$ cat src/rtl/node_integrator_saturating.sv
// Saturating node integrator: sums N signed contributor currents each enabled step into a clamped node voltage.
// Optional feature macro: NODE_HYSTERESIS_EN selects a registered hysteretic digital level instead of the sign bit.
module node_integrator_saturating #(
    parameter int                  N             = 4,
    parameter int                  W             = 8,
    parameter logic signed [W-1:0] VHI           = W'(64),
    parameter logic signed [W-1:0] VLO           = W'(-64),
    parameter logic signed [W-1:0] VINIT         = W'(-64),
    parameter int                  SETTLE_CYCLES = 4
) (
    input  logic             clk,
    input  logic             reset,
    input  logic             en,
    input  logic [N*W-1:0]   i_bus,
    output logic [W-1:0]     v,
    output logic             d,
    output logic             settled
);

    localparam int SW = W + $clog2(N) + 1;
    localparam int CW = $clog2(SETTLE_CYCLES + 1);
    localparam logic [CW-1:0] CNT_MAX = CW'(SETTLE_CYCLES);

    logic signed [SW-1:0] cur_ext [N];
    logic signed [SW-1:0] sum;
    logic signed [SW:0]   raw;
    logic signed [SW:0]   hi_ext;
    logic signed [SW:0]   lo_ext;
    logic signed [W-1:0]  v_next;

    logic signed [W-1:0]  v_q, v_d;
    logic [CW-1:0]        cnt_q, cnt_d;
    logic                 settled_q, settled_d;

    // Each contributor is sign-extended so the sum can never overflow.
    generate
        for (genvar gi = 0; gi < N; gi++) begin : g_cur
            assign cur_ext[gi] = {{(SW-W){i_bus[gi*W+W-1]}}, i_bus[gi*W +: W]};
        end
    endgenerate

    always_comb begin
        sum = '0;
        for (int k = 0; k < N; k++) begin
            sum = sum + cur_ext[k];
        end
    end

    assign raw    = {{(SW+1-W){v_q[W-1]}}, v_q} + {sum[SW-1], sum};
    assign hi_ext = {{(SW+1-W){VHI[W-1]}}, VHI};
    assign lo_ext = {{(SW+1-W){VLO[W-1]}}, VLO};

    always_comb begin
        v_next = raw[W-1:0];
        if (raw > hi_ext) begin
            v_next = VHI;
        end else if (raw < lo_ext) begin
            v_next = VLO;
        end
    end

    // A step pinned against a rail leaves v unchanged and so advances the settle count.
    always_comb begin
        v_d       = v_q;
        cnt_d     = cnt_q;
        settled_d = settled_q;
        if (en) begin
            v_d = v_next;
            if (v_next == v_q) begin
                cnt_d = (cnt_q == CNT_MAX) ? cnt_q : cnt_q + CW'(1);
            end else begin
                cnt_d = '0;
            end
            settled_d = (cnt_d == CNT_MAX);
        end
    end

    always_ff @(posedge clk) begin
        if (reset) begin
            v_q       <= VINIT;
            cnt_q     <= '0;
            settled_q <= 1'b0;
        end else begin
            v_q       <= v_d;
            cnt_q     <= cnt_d;
            settled_q <= settled_d;
        end
    end

    assign v       = v_q;
    assign settled = settled_q;

`ifdef NODE_HYSTERESIS_EN
    typedef enum logic {D_LOW = 1'b0, D_HIGH = 1'b1} d_state_t;

    localparam logic signed [W-1:0] TH_HI = VHI >>> 1;
    localparam logic signed [W-1:0] TH_LO = VLO >>> 1;

    d_state_t d_state_q, d_state_d;

    always_comb begin
        d_state_d = d_state_q;
        if (en) begin
            case (d_state_q)
                D_LOW:   if (v_next >= TH_HI) d_state_d = D_HIGH;
                D_HIGH:  if (v_next <= TH_LO) d_state_d = D_LOW;
                default: d_state_d = D_LOW;
            endcase
        end
    end

    always_ff @(posedge clk) begin
        if (reset) begin
            d_state_q <= D_LOW;
        end else begin
            d_state_q <= d_state_d;
        end
    end

    assign d = (d_state_q == D_HIGH);
`else
    assign d = ~v_q[W-1];
`endif

endmodule

$ cat config.mk
export PLATFORM = asap7
export DESIGN_NAME = node_integrator_saturating
export DESIGN_NICKNAME = d
export VERILOG_FILES = /design/src/rtl/node_integrator_saturating.sv
export SDC_FILE = /design/constraint.sdc
export NUM_CORES = 1
export LEC_CHECK = 0
export BUFFER_PORTS_ARGS = -buffer_cell BUFx2_ASAP7_75t_R
export CAP_MARGIN = 20
export CORE_MARGIN = 0.75
export CORE_UTILIZATION = 45
export CORNER = BC
export CTS_BUF_LIST = BUFx8_ASAP7_75t_R BUFx16f_ASAP7_75t_R
export DETAILED_ROUTE_END_ITERATION = 10
export PLACE_DENSITY_LB_ADDON = 0.05
export REMOVE_ABC_BUFFERS = 1
export SLEW_MARGIN = 10
export SYNTH_ARGS = -nofsm -noshare
export SYNTH_HDL_FRONTEND = slang
export SYNTH_SLANG_ARGS = --single-unit
$ cat constraint.sdc
# times in ps, capacitances in fF
create_clock -name clk -period 1385 [get_ports clk]
set_clock_uncertainty 20 [all_clocks]
set_input_delay 69.25 -clock clk [delete_from_list [all_inputs] [get_ports clk]]
set_output_delay 69.25 -clock clk [all_outputs]
set_load 1 [all_outputs]
Word-level counts from Yosys, hierarchy flattened
Cells that the tools add are included.

storage, ports and cells
  bits in latches = 0
  register bits = 12
  memory bits (writable) = 0
  ROM bits = 0
  memories kept = 0
  word-level logic and storage cells = 19
  output and inout bits = 10

operators by class
  add/subtract/negate cells = 5
  mux-type cells = 5
  reductions and logical operators = 0
  shift-type cells = 0
  multipliers = 0
  divide/modulo/power cells = 0
  order comparisons = 2
  bitwise gates (word level) = 1
  equal/unequal tests = 3

operators with widths
  kind                                                 count
  2-to-1 mux 8 bit                                     2
  adder 8 x 11 -> 12 bit                               1
  > comparator 12 x 8 -> 1 bit, second input constant  1
  < comparator 12 x 7 -> 1 bit, second input constant  1
  adder 10 x 8 -> 11 bit                               1
  adder 9 x 8 -> 10 bit                                1
  adder 8 x 8 -> 9 bit                                 1
  2-to-1 mux 3 bit                                     3
  equality test 8 bit                                  1
  equality test 3 bit, second input constant           2
  adder 3 x 1 -> 3 bit, second input constant          1
  NOT 1 bit                                            1

Longest topological paths before layout
Gate-level depths: netlist of run 1.

  depth in word-level cells = 11
  gate-level depth with buffers = 17
  gate-level depth less buffers = 17

Worst setup path after synthesis of run 1
Ideal clock, no wire load.

  path type = input -> register
  from = in i_bus[3]
  to = reg cnt_q[1]
  library setup time = 15.2 ps
  arrival = 513.6 ps
  required time = 1349.8 ps
  stages on the path = 15
  setup slack = 836.3 ps
  cell sequence = FAx1 > INVx1 > FAx1 > INVx1 > FAx1 > XNOR2x1 > OR5x2 > AND3x1 > OR3x1 > OA21x2 > OR4x2 > NAND2x2 > AO32x2 > AND5x1 > OA31x2

between the ends
  longest elaborated chain between the ends = 10
  elaborated cells on any way between the ends = 11
  classes of those cells = 4 x add/sub; 2 x order compare; 1 x eq/ne; 4 x mux

RTL lines
  what                          RTL line  text
  from (decl)                   14        input logic [N*W-1:0] i_bus,
  adder 8 x 8 -> 9 bit (*)      45        sum = sum + cur_ext[k];
  adder 9 x 8 -> 10 bit (*)     45
  adder 10 x 8 -> 11 bit (*)    45
  adder 8 x 11 -> 12 bit (*)    49        assign raw = {{(SW+1-W){v_q[W-1]}}, v_q} + {sum[SW-1], sum};
  < comparator 12 x 7 -> 1 bit  57        end else if (raw < lo_ext) begin
  2-to-1 mux 8 bit              57
  2-to-1 mux 8 bit (*)          55        if (raw > hi_ext) begin
  equality test 8 bit (*)       69        if (v_next == v_q) begin
  2-to-1 mux 3 bit (*)          69
  2-to-1 mux 3 bit (*)          67        if (en) begin
  to (signal assigned)          85        cnt_q <= cnt_d;
  to (decl)                     32        logic [CW-1:0] cnt_q, cnt_d;

Mark *: on every way between the ends. The rest lies on a longest branch, timed or not. The select of a mux whose other input is x is not followed.
A chain may end at the register's enable or synchronous reset.

Worst setup path in the final report of run 1
  from = in i_bus[14]
  to = reg cnt_q[1]

The elaborated chain is that of the path after synthesis.

==> results of run 1 <==
-- power groups by stage --
stage	Clock, mW	Combinational [mW]	Sequential (mW)
after floorplan	0	0.202	0.0201
after global placement	0	0.224	0.0204
after detailed placement	0	0.224	0.0204
after CTS	0.0181	0.224	0.0200
after global routing	0.0187	0.235	0.0202
final	0.0181	0.224	0.0200
-- synthesized netlist by cell type (all sizes together) (8+ instances only) --
cell type   n  area share
AO21       17       0.047
FA         23        0.15
DFFHQN     12        0.11
AND2       10       0.027
OR3         8       0.023
NOR2        9       0.025
OA21       11       0.035
XNOR2      17       0.086
NAND2       9       0.026
INV        48       0.066
AND3       24       0.066
-- flip-flops by register name, indices dropped and copies added, names as in the netlist --
signal   flops
settled      1
v            8
cnt_q        3
-- per-layer routing --
layer | share of wire | vias to the layer above
M3 | 0.51 | 136
M6 | 0 | 0
M7 | 0 | -
M4 | 0.060 | 28
M2 | 0.40 | 1353
M5 | 0.028 | 0
M1 | - | 974
-- per-stage QoR --
step                area [um^2]  setup slack [ps]   util  cells  hold slack (ps)
floorplan                  31.4               836      -    265             25.7
global placement           36.3               801  0.536    369             29.1
detailed placement         36.3               796  0.536    369             28.8
CTS                        37.0               835  0.546    373             29.3
global route               37.0               815  0.546    373             31.4
finish                     37.0               834  0.546    373             29.5
-- critical path: stages --
cell,delay (ps)
BUFx2,13
FAx1,28
INVx1,12
FAx1,30
INVx1,12
FAx1,105
XNOR2x1,35
OR4x1,32
AO221x1,27
AO21x1,25
AO211x2,19
OR4x2,38
NAND2x2,21
AO32x2,31
AND5x1,32
OA31x2,20
-- logic make-up (layout without fill, tap and decap cells) --
family,count (synthesis),in the layout,share of synthesized area
adder cells (fa/ha/maj),26,26,0.159
AND/OR/NAND/NOR,89,89,0.271
XOR/XNOR,23,23,0.116
buffers and inverters,55,96,0.0827
flip-flops,12,12,0.110
AO/OA/AOI/OAI,67,67,0.261
-- how the worst max path moves through the flow --
stage               startpoint        to  slack, ps  depth (start not counted)
floorplan             i_bus[3]  cnt_q[1]        836                         15
global placement     i_bus[11]  cnt_q[1]        801                         16
detailed placement   i_bus[11]  cnt_q[1]        796                         16
CTS                  i_bus[11]  cnt_q[1]        835                         16
global route         i_bus[14]  cnt_q[1]        815                         16
finish               i_bus[14]  cnt_q[1]        834                         16
-- cell usage in the layout, fill, tap and decap left out, types with 9 or more instances in the layout --
cell type and n:
AND3x1 24, DFFHQNx1 12, NOR2x1 9, AND2x2 10
AO21x1 17, BUFx2 44, FAx1 23, OA21x2 11
XNOR2x2 15, INVx1 48
-- area by class of cell --
type	instances	area, um^2	share of cell area
multi-input cells	205	25.8	0.696
flip-flops and latches	12	3.50	0.0945
repair buffers	44	3.21	0.0866
inverters	48	2.10	0.0567
well taps	60	1.75	0.0472
clock buffers	4	0.700	0.0189
==> flow_summary.toml, run 1 <==
[placement]
dpl.hpwl_um = 492
place.port_buffers = 44
place.gp.congestion = 0.554

[sta]
setup_viol = 0
min_period_ps = 551
tightest_slew_ps = 143
slew_violations = 0
period_share = 0.398
final_hold_viol_count = 0
rsz0062_at_grt = "false"
fin_tns_setup_ps = 0
max_freq_mhz = 1820
slew_headroom = 0.553

[detailed_routing]
first_pass_iters = 4
wl_m4_um = 34
ant_nets = 0
wl_um = 565
m2_length_um = 226
drcViolationCount = 0
wl_m3_um = 287
dr.first_iter.drc_count = 60
wl_per_cell_um = 1.51
vias_per_cell = 6.68
vias = 2491

[cts]
cts.sinks = 12
cts_tree = "done"
clk_pin_slew_worst_paths_ps = 9
root_buffer = "BUFx8"
cts_max_path_buffers = 2
clkLatencyLatePin_ps = 32
cts_setup_buffers = 0
htreeDepth = 1
cts_buffers = 3
cts_resized = 0
postCtsHoldBufs = 0

[floorplan]
die_w_um = 9.92
start_util = 0.471
ios = 45
rows = 30
core_um2 = 67.8
dieArea_um2 = 98.4
fp.dieH_um = 9.92

[setup_path]
startpoint_type = "primary input"
crit_required_ps = 1389
reg2regPathDepth = 12
r2r-start = "v[6]"
crit_path_end_kind = "flop"
critical_path_class = "primary input to flop"
critPathArrivalTime_ps = 555
path_max_fanout = 10
r2r_slack_ps = 899
r2r-end = "cnt_q[1]"

[global_route]
grt_max_degree = 19
use_m3 = 0.153
gr-total-overflow = 0
grt_pass1_vias = 2471
busiest_layer = "M2"
grtUsagem2 = 0.171
grt_pass1_wl_um = 991
grt_util_m4 = 0.0178
grtUsageTotal = 0.0740

[power_and_ir_drop]
p_seq_frac = 0.076
p_int_mw = 0.133
power_mw = 0.262
ir_worst_vdd_mv = 1.46
p_switching_mw = 0.129
swShare = 0.493
pwr-share-comb = 0.855
leakage_nw = 24.2
clock_power_share = 0.069
power_density_mw_per_mm2 = 7080

[logic_synthesis]
syn_area_per_cell_um2 = 0.117
yosysWarnings = 1
yosys_most_used_dff = "DFFHQNx1"
synth.distinct_cells = 41
yosysSeqAreaShare = 0.110
ys_ff_latch = 12
syn_inst = 272
ys_async_sr_fraction = 0
synth_area_um2 = 31.9

[finish]
fin_nets = 372
antennaDiodeCount = 0
drive_above_1_share = 0.374
n_fill_cell = 390
syn_to_final_growth_pct = 16.0

[run]
cap_violations = 0

[outcome]
outcome = "complete, no violations"

[hold_path]
hold_depth = 2
hold_path_class = "flop to flop"
hold_end = "v[6]"
min-delay-start = "v[6]"
(Power assumes the default switching activity.)
==> inputs of run 2 (changes only) <==
Clock period 1385 ps to 500 ps, I/O delays scaled along.
==> run 2 against run 1 <==
Critical path depth grew 1. Sequential share of layout area decreased by 0.33 points. Final cell count increased by 4.0%. First-iteration DRC count rose by 43%. Global-route usage is 0.60 points higher. Final area is 3.7% higher. Highest routed layer unchanged. Clock power grew to 2.7 times the previous value. Die area is the same. Total power grew to 3.0 times the previous value. Sequential power grew to 2.8 times the previous value. Combinational power rose to 3.0 times the previous value.
==> flow_summary.toml, run 2 (synthesized netlist as in run 1, its figures left out) <==
[outcome]
outcome = "complete, no violations"

[finish]
final_cell_mix = "INVx1 (48), BUFx2 (45), AND3x1 (24)"
n_fill_cell = 399
final_cells = 388
multiInputGateArea_um2 = 25.8
drive_above_1_share = 0.402
ff_latch_area_um2 = 3.50
antennaDiodeCount = 0
final_common_cell = "INVx1"
largest_reg_flops = 8
fin_nets = 387
syn_to_final_growth_pct = 20.3

[cts]
htreeDepth = 1
clkLatencyLatePin_ps = 33
cts.sinks = 12
cts_max_path_buffers = 2
cts_buffers = 3
clk_pin_slew_worst_paths_ps = 9
root_buffer = "BUFx8"
cts_tree = "done"

[detailed_routing]
wl_per_cell_um = 1.52
first_pass_iters = 4
vias_per_cell = 6.50
ant_nets = 0
wl_um = 590
drcViolationCount = 0
vias = 2522
dr.first_iter.drc_count = 86

[floorplan]
core_um2 = 67.8
dieArea_um2 = 98.4
rows = 30
ios = 45
fp.dieH_um = 9.92
start_util = 0.471
die_w_um = 9.92

[setup_path]
r2r-start = "v[2]"
r2r-end = "cnt_q[1]"
crit_end = "cnt_q[1]"
r2r_slack_ps = 45
crit_path_end_kind = "flop"
reg2regPathDepth = 13
critPathArrivalTime_ps = 474
path_max_fanout = 5
critical_path_class = "primary input to flop"
critPathLaunch = "i_bus[10]"
startpoint_type = "primary input"
crit_required_ps = 504

[hold_path]
min-delay-start = "reset"
hold_depth = 3
hold_path_class = "primary input to flop"

[global_route]
grtUsageTotal = 0.0800
gr-total-overflow = 0
grt_max_degree = 19
grt_pass1_wl_um = 1060
grt_pass1_vias = 2578

[run]
cap_violations = 0

[sta]
final_hold_viol_count = 0
fin_tns_setup_ps = 0
max_freq_mhz = 2130
min_period_ps = 470
worst_slack_ps = 30.2
setup_viol = 0
tightest_slew_ps = 95.7
rsz0062_at_grt = "false"
slew_headroom = 0.701
period_share = 0.940
slew_violations = 0

[placement]
place.gp.congestion = 0.567
place.port_buffers = 44
place_inst = 383
post-place-ws_ps = -11.4
dpl.hpwl_um = 507

[power_and_ir_drop]
ir_worst_vdd_mv = 3.70
power_density_mw_per_mm2 = 20200
leakage_nw = 25.3
-- run 2: cell count changes in the layout (fill, tap and decap cells not counted), sizes merged --
cell	previous run	this run
BUF	48	63
-- run 2: power breakdown --
part           switching (mW)  total (mW)  internal, mW  leakage [nW]
clock network          0.0137      0.0497        0.0360         0.609
registers             0.00743      0.0554        0.0480          1.91
logic                   0.349       0.670         0.321          22.8
-- run 2: what timing repair did --
| item | CTS | global route |
|---|---|---|
| setup buffers | 0 | 0 |
| hold buffers | 1 | 0 |
| setup endpoints to repair | 0 | 0 |
| endpoints found under the hold margin | 1 | 0 |
| resized for setup | 0 | 0 |
-- run 2: worst min path at each step --
stage | to
after floorplan | v[7]
after global placement | v[7]
after detailed placement | v[7]
after CTS | v[7]
after global routing | v[7]
final | v[7]
-- run 2: through the flow --
stage,util,cell area (um^2),hold WS [ps],power (mW)
final,0.566,38.4,3.38,0.775
after global routing,0.566,38.4,4.00,0.810
after CTS,0.566,38.4,3.92,0.775
after detailed placement,0.555,37.6,26.4,0.724
after global placement,0.555,37.6,25.7,0.722
after floorplan,-,31.4,12.7,0.615
-- run 2: metal layers --
metal	wire [um]	GRT usage	part of all wire
M6	0	0	0
M5	14	0.0134	0.024
M3	302	0.169	0.51
M2	243	0.183	0.41
M4	30	0.0186	0.051
M7	0	0	0
-- run 2: area by class of cell --
type | instances | area share
tap | 60 | 0.0456
sequential | 12 | 0.0912
clock buffer | 4 | 0.0182
timing repair buffer | 59 | 0.119
multi-input combinational | 205 | 0.671
inverter | 48 | 0.0547
-- run 2: critical path, stage by stage --
cell     delay, ps
BUFx2           13
FAx1            28
INVx1           12
FAx1            29
INVx1           12
FAx1            70
FAx1            38
INVx1           18
MAJx2           24
OA211x2         23
OR5x1           32
OA21x2          20
OR4x2           38
NAND2x2         10
AO32x2          27
AND5x1          32
OA31x2          20
==> inputs of run 3 (changes only) <==
Settings changed: CORE_UTILIZATION 45 to 52.
==> run 3 against run 2 <==
Final area fell by 0.68%. Critical path depth did not move. Final cell count decreased by 1.3%. First-iteration DRC count fell by 57%. Count of clock-buffer cells in the layout did not move. Hold slack better by 0.052 ps. Sequential power is essentially flat.
==> flow_summary.toml, run 3 (synthesized netlist as in run 1, its figures left out) <==
[outcome]
outcome = "complete, no violations"

[floorplan]
fp.dieH_um = 9.33
core_um2 = 58.8
die_w_um = 9.33
dieArea_um2 = 87.1
rows = 28
start_util = 0.543
ios = 45

[detailed_routing]
m2_length_um = 210
wl_per_cell_um = 1.48
drcViolationCount = 0
highest_layer = "M5"
first_pass_iters = 4
wl_m4_um = 39
vias_per_cell = 6.43
wl_m3_um = 299
wl_um = 567
ant_nets = 0
dr.first_iter.drc_count = 37
vias = 2463

[cts]
root_buffer = "BUFx8"
postCtsHoldBufs = 1
clk_pin_slew_worst_paths_ps = 9
cts_tree = "done"
cts_max_path_buffers = 2
clkLatencyLatePin_ps = 32
cts_buffers = 3
cts_resized = 0
cts_setup_buffers = 0
cts.sinks = 12
htreeDepth = 1

[sta]
rsz0062_at_grt = "false"
hold_slack_ps = 3.43
period_share = 0.940
setup_viol = 0
tightest_slew_ps = 96.4
max_freq_mhz = 2130
slew_headroom = 0.699
min_period_ps = 470
slew_violations = 0
final_hold_viol_count = 0
worst_slack_ps = 30.1

[placement]
place.port_buffers = 44
place.gp.congestion = 0.574
place_inst = 378
post-place-ws_ps = -11.7
dpl.hpwl_um = 502

[power_and_ir_drop]
p_switching_mw = 0.366
power_density_mw_per_mm2 = 20100
power_mw = 0.767
p_int_mw = 0.401
ir_worst_vdd_mv = 4.32
clock_power_share = 0.065
leakage_nw = 25.2
swShare = 0.478
pwr-share-comb = 0.863
p_seq_frac = 0.072

[finish]
final_common_cell = "INVx1"
post-route-util = 0.649
largest_reg_flops = 8
fin_nets = 386
final_cell_mix = "INVx1 (48), BUFx2 (45), AND3x1 (24)"
drive_above_1_share = 0.401
antennaDiodeCount = 0
final_cells = 383
syn_to_final_growth_pct = 19.5

[global_route]
gr-total-overflow = 0
grt_pass1_wl_um = 1020
grtUsageTotal = 0.0870
grt_pass1_vias = 2512
grt_max_degree = 19

[setup_path]
crit_path_end_kind = "flop"
crit_top_cell = "FAx1"
cp_slowest_cell = "FAx1"
startpoint_type = "primary input"
crit_chain = "BUFx2 > FAx1 > INVx1 > FAx1 > INVx1 > FAx1 > FAx1 > INVx1 > MAJx2 > OA211x2 > OR5x1 > OA21x2 > OR4x2 > AO211x2 > AOI22x1 > AND5x1 > OA31x2"
max_stage_delay_ps = 70
critPathArrivalTime_ps = 474
critical_path_class = "primary input to flop"
crit_required_ps = 504
path_max_fanout = 5

[run]
cap_violations = 0

[hold_path]
hold_path_class = "primary input to flop"
==> run 3: changes by cell type in the layout (fill, tap and decap cells not counted) <==
cell	change
BUFx6f	-1
==> run 3: cell type report <==
| cell class | instances | area (um^2) |
|---|---|---|
| well taps | 56 | 1.63 |
| clock buffers | 4 | 0.700 |
| flip-flops and latches | 12 | 3.50 |
| inverters | 48 | 2.10 |
| fillers | 372 | 20.7 |
| repair buffers | 58 | 4.42 |
| multi-input cells | 205 | 25.8 |
==> run 3: per-layer routing <==
layer	GRT usage	vias to the layer above
M7	0	-
M6	0	0
M5	0.0192	0
M4	0.0197	27
M3	0.189	127
M2	0.189	1309
M1	-	1000
==> run 3: worst paths after layout <==
path | from | endpoint | slack (ps) | cells after the start
setup / recovery | i_bus[10] | cnt_q[1] | 30 | 17
hold / removal | reset | v[7] | 3 | 3
setup reg to reg | v[2] | cnt_q[1] | 44 | 13
hold reg to reg | v[6] | v[6] | 29 | 2
==> run 3: per-stage QoR <==
stage	setup TNS (ps)	cell area (um^2)
global placement	-11.0	37.4
CTS	0	38.1
global route	0	38.1
detailed placement	-20.7	37.4
floorplan	-4.52	31.4
finish	0	38.1
==> run 3: power by group through the flow <==
stage,clock network (mW),logic (mW),registers [mW]
floorplan,0,0.559,0.0556
global placement,0,0.658,0.0564
detailed placement,0,0.661,0.0565
CTS,0.0497,0.664,0.0555
global route,0.0509,0.697,0.0559
finish,0.0498,0.661,0.0555
==> run 3: critical path, delay by kind of cell <==
family / cells / cell delay, ps
adder cells (fa/ha/maj): 5 / 189
AO/OA/AOI/OAI: 5 / 99
AND/OR/NAND/NOR: 3 / 103
buffers and inverters: 4 / 55
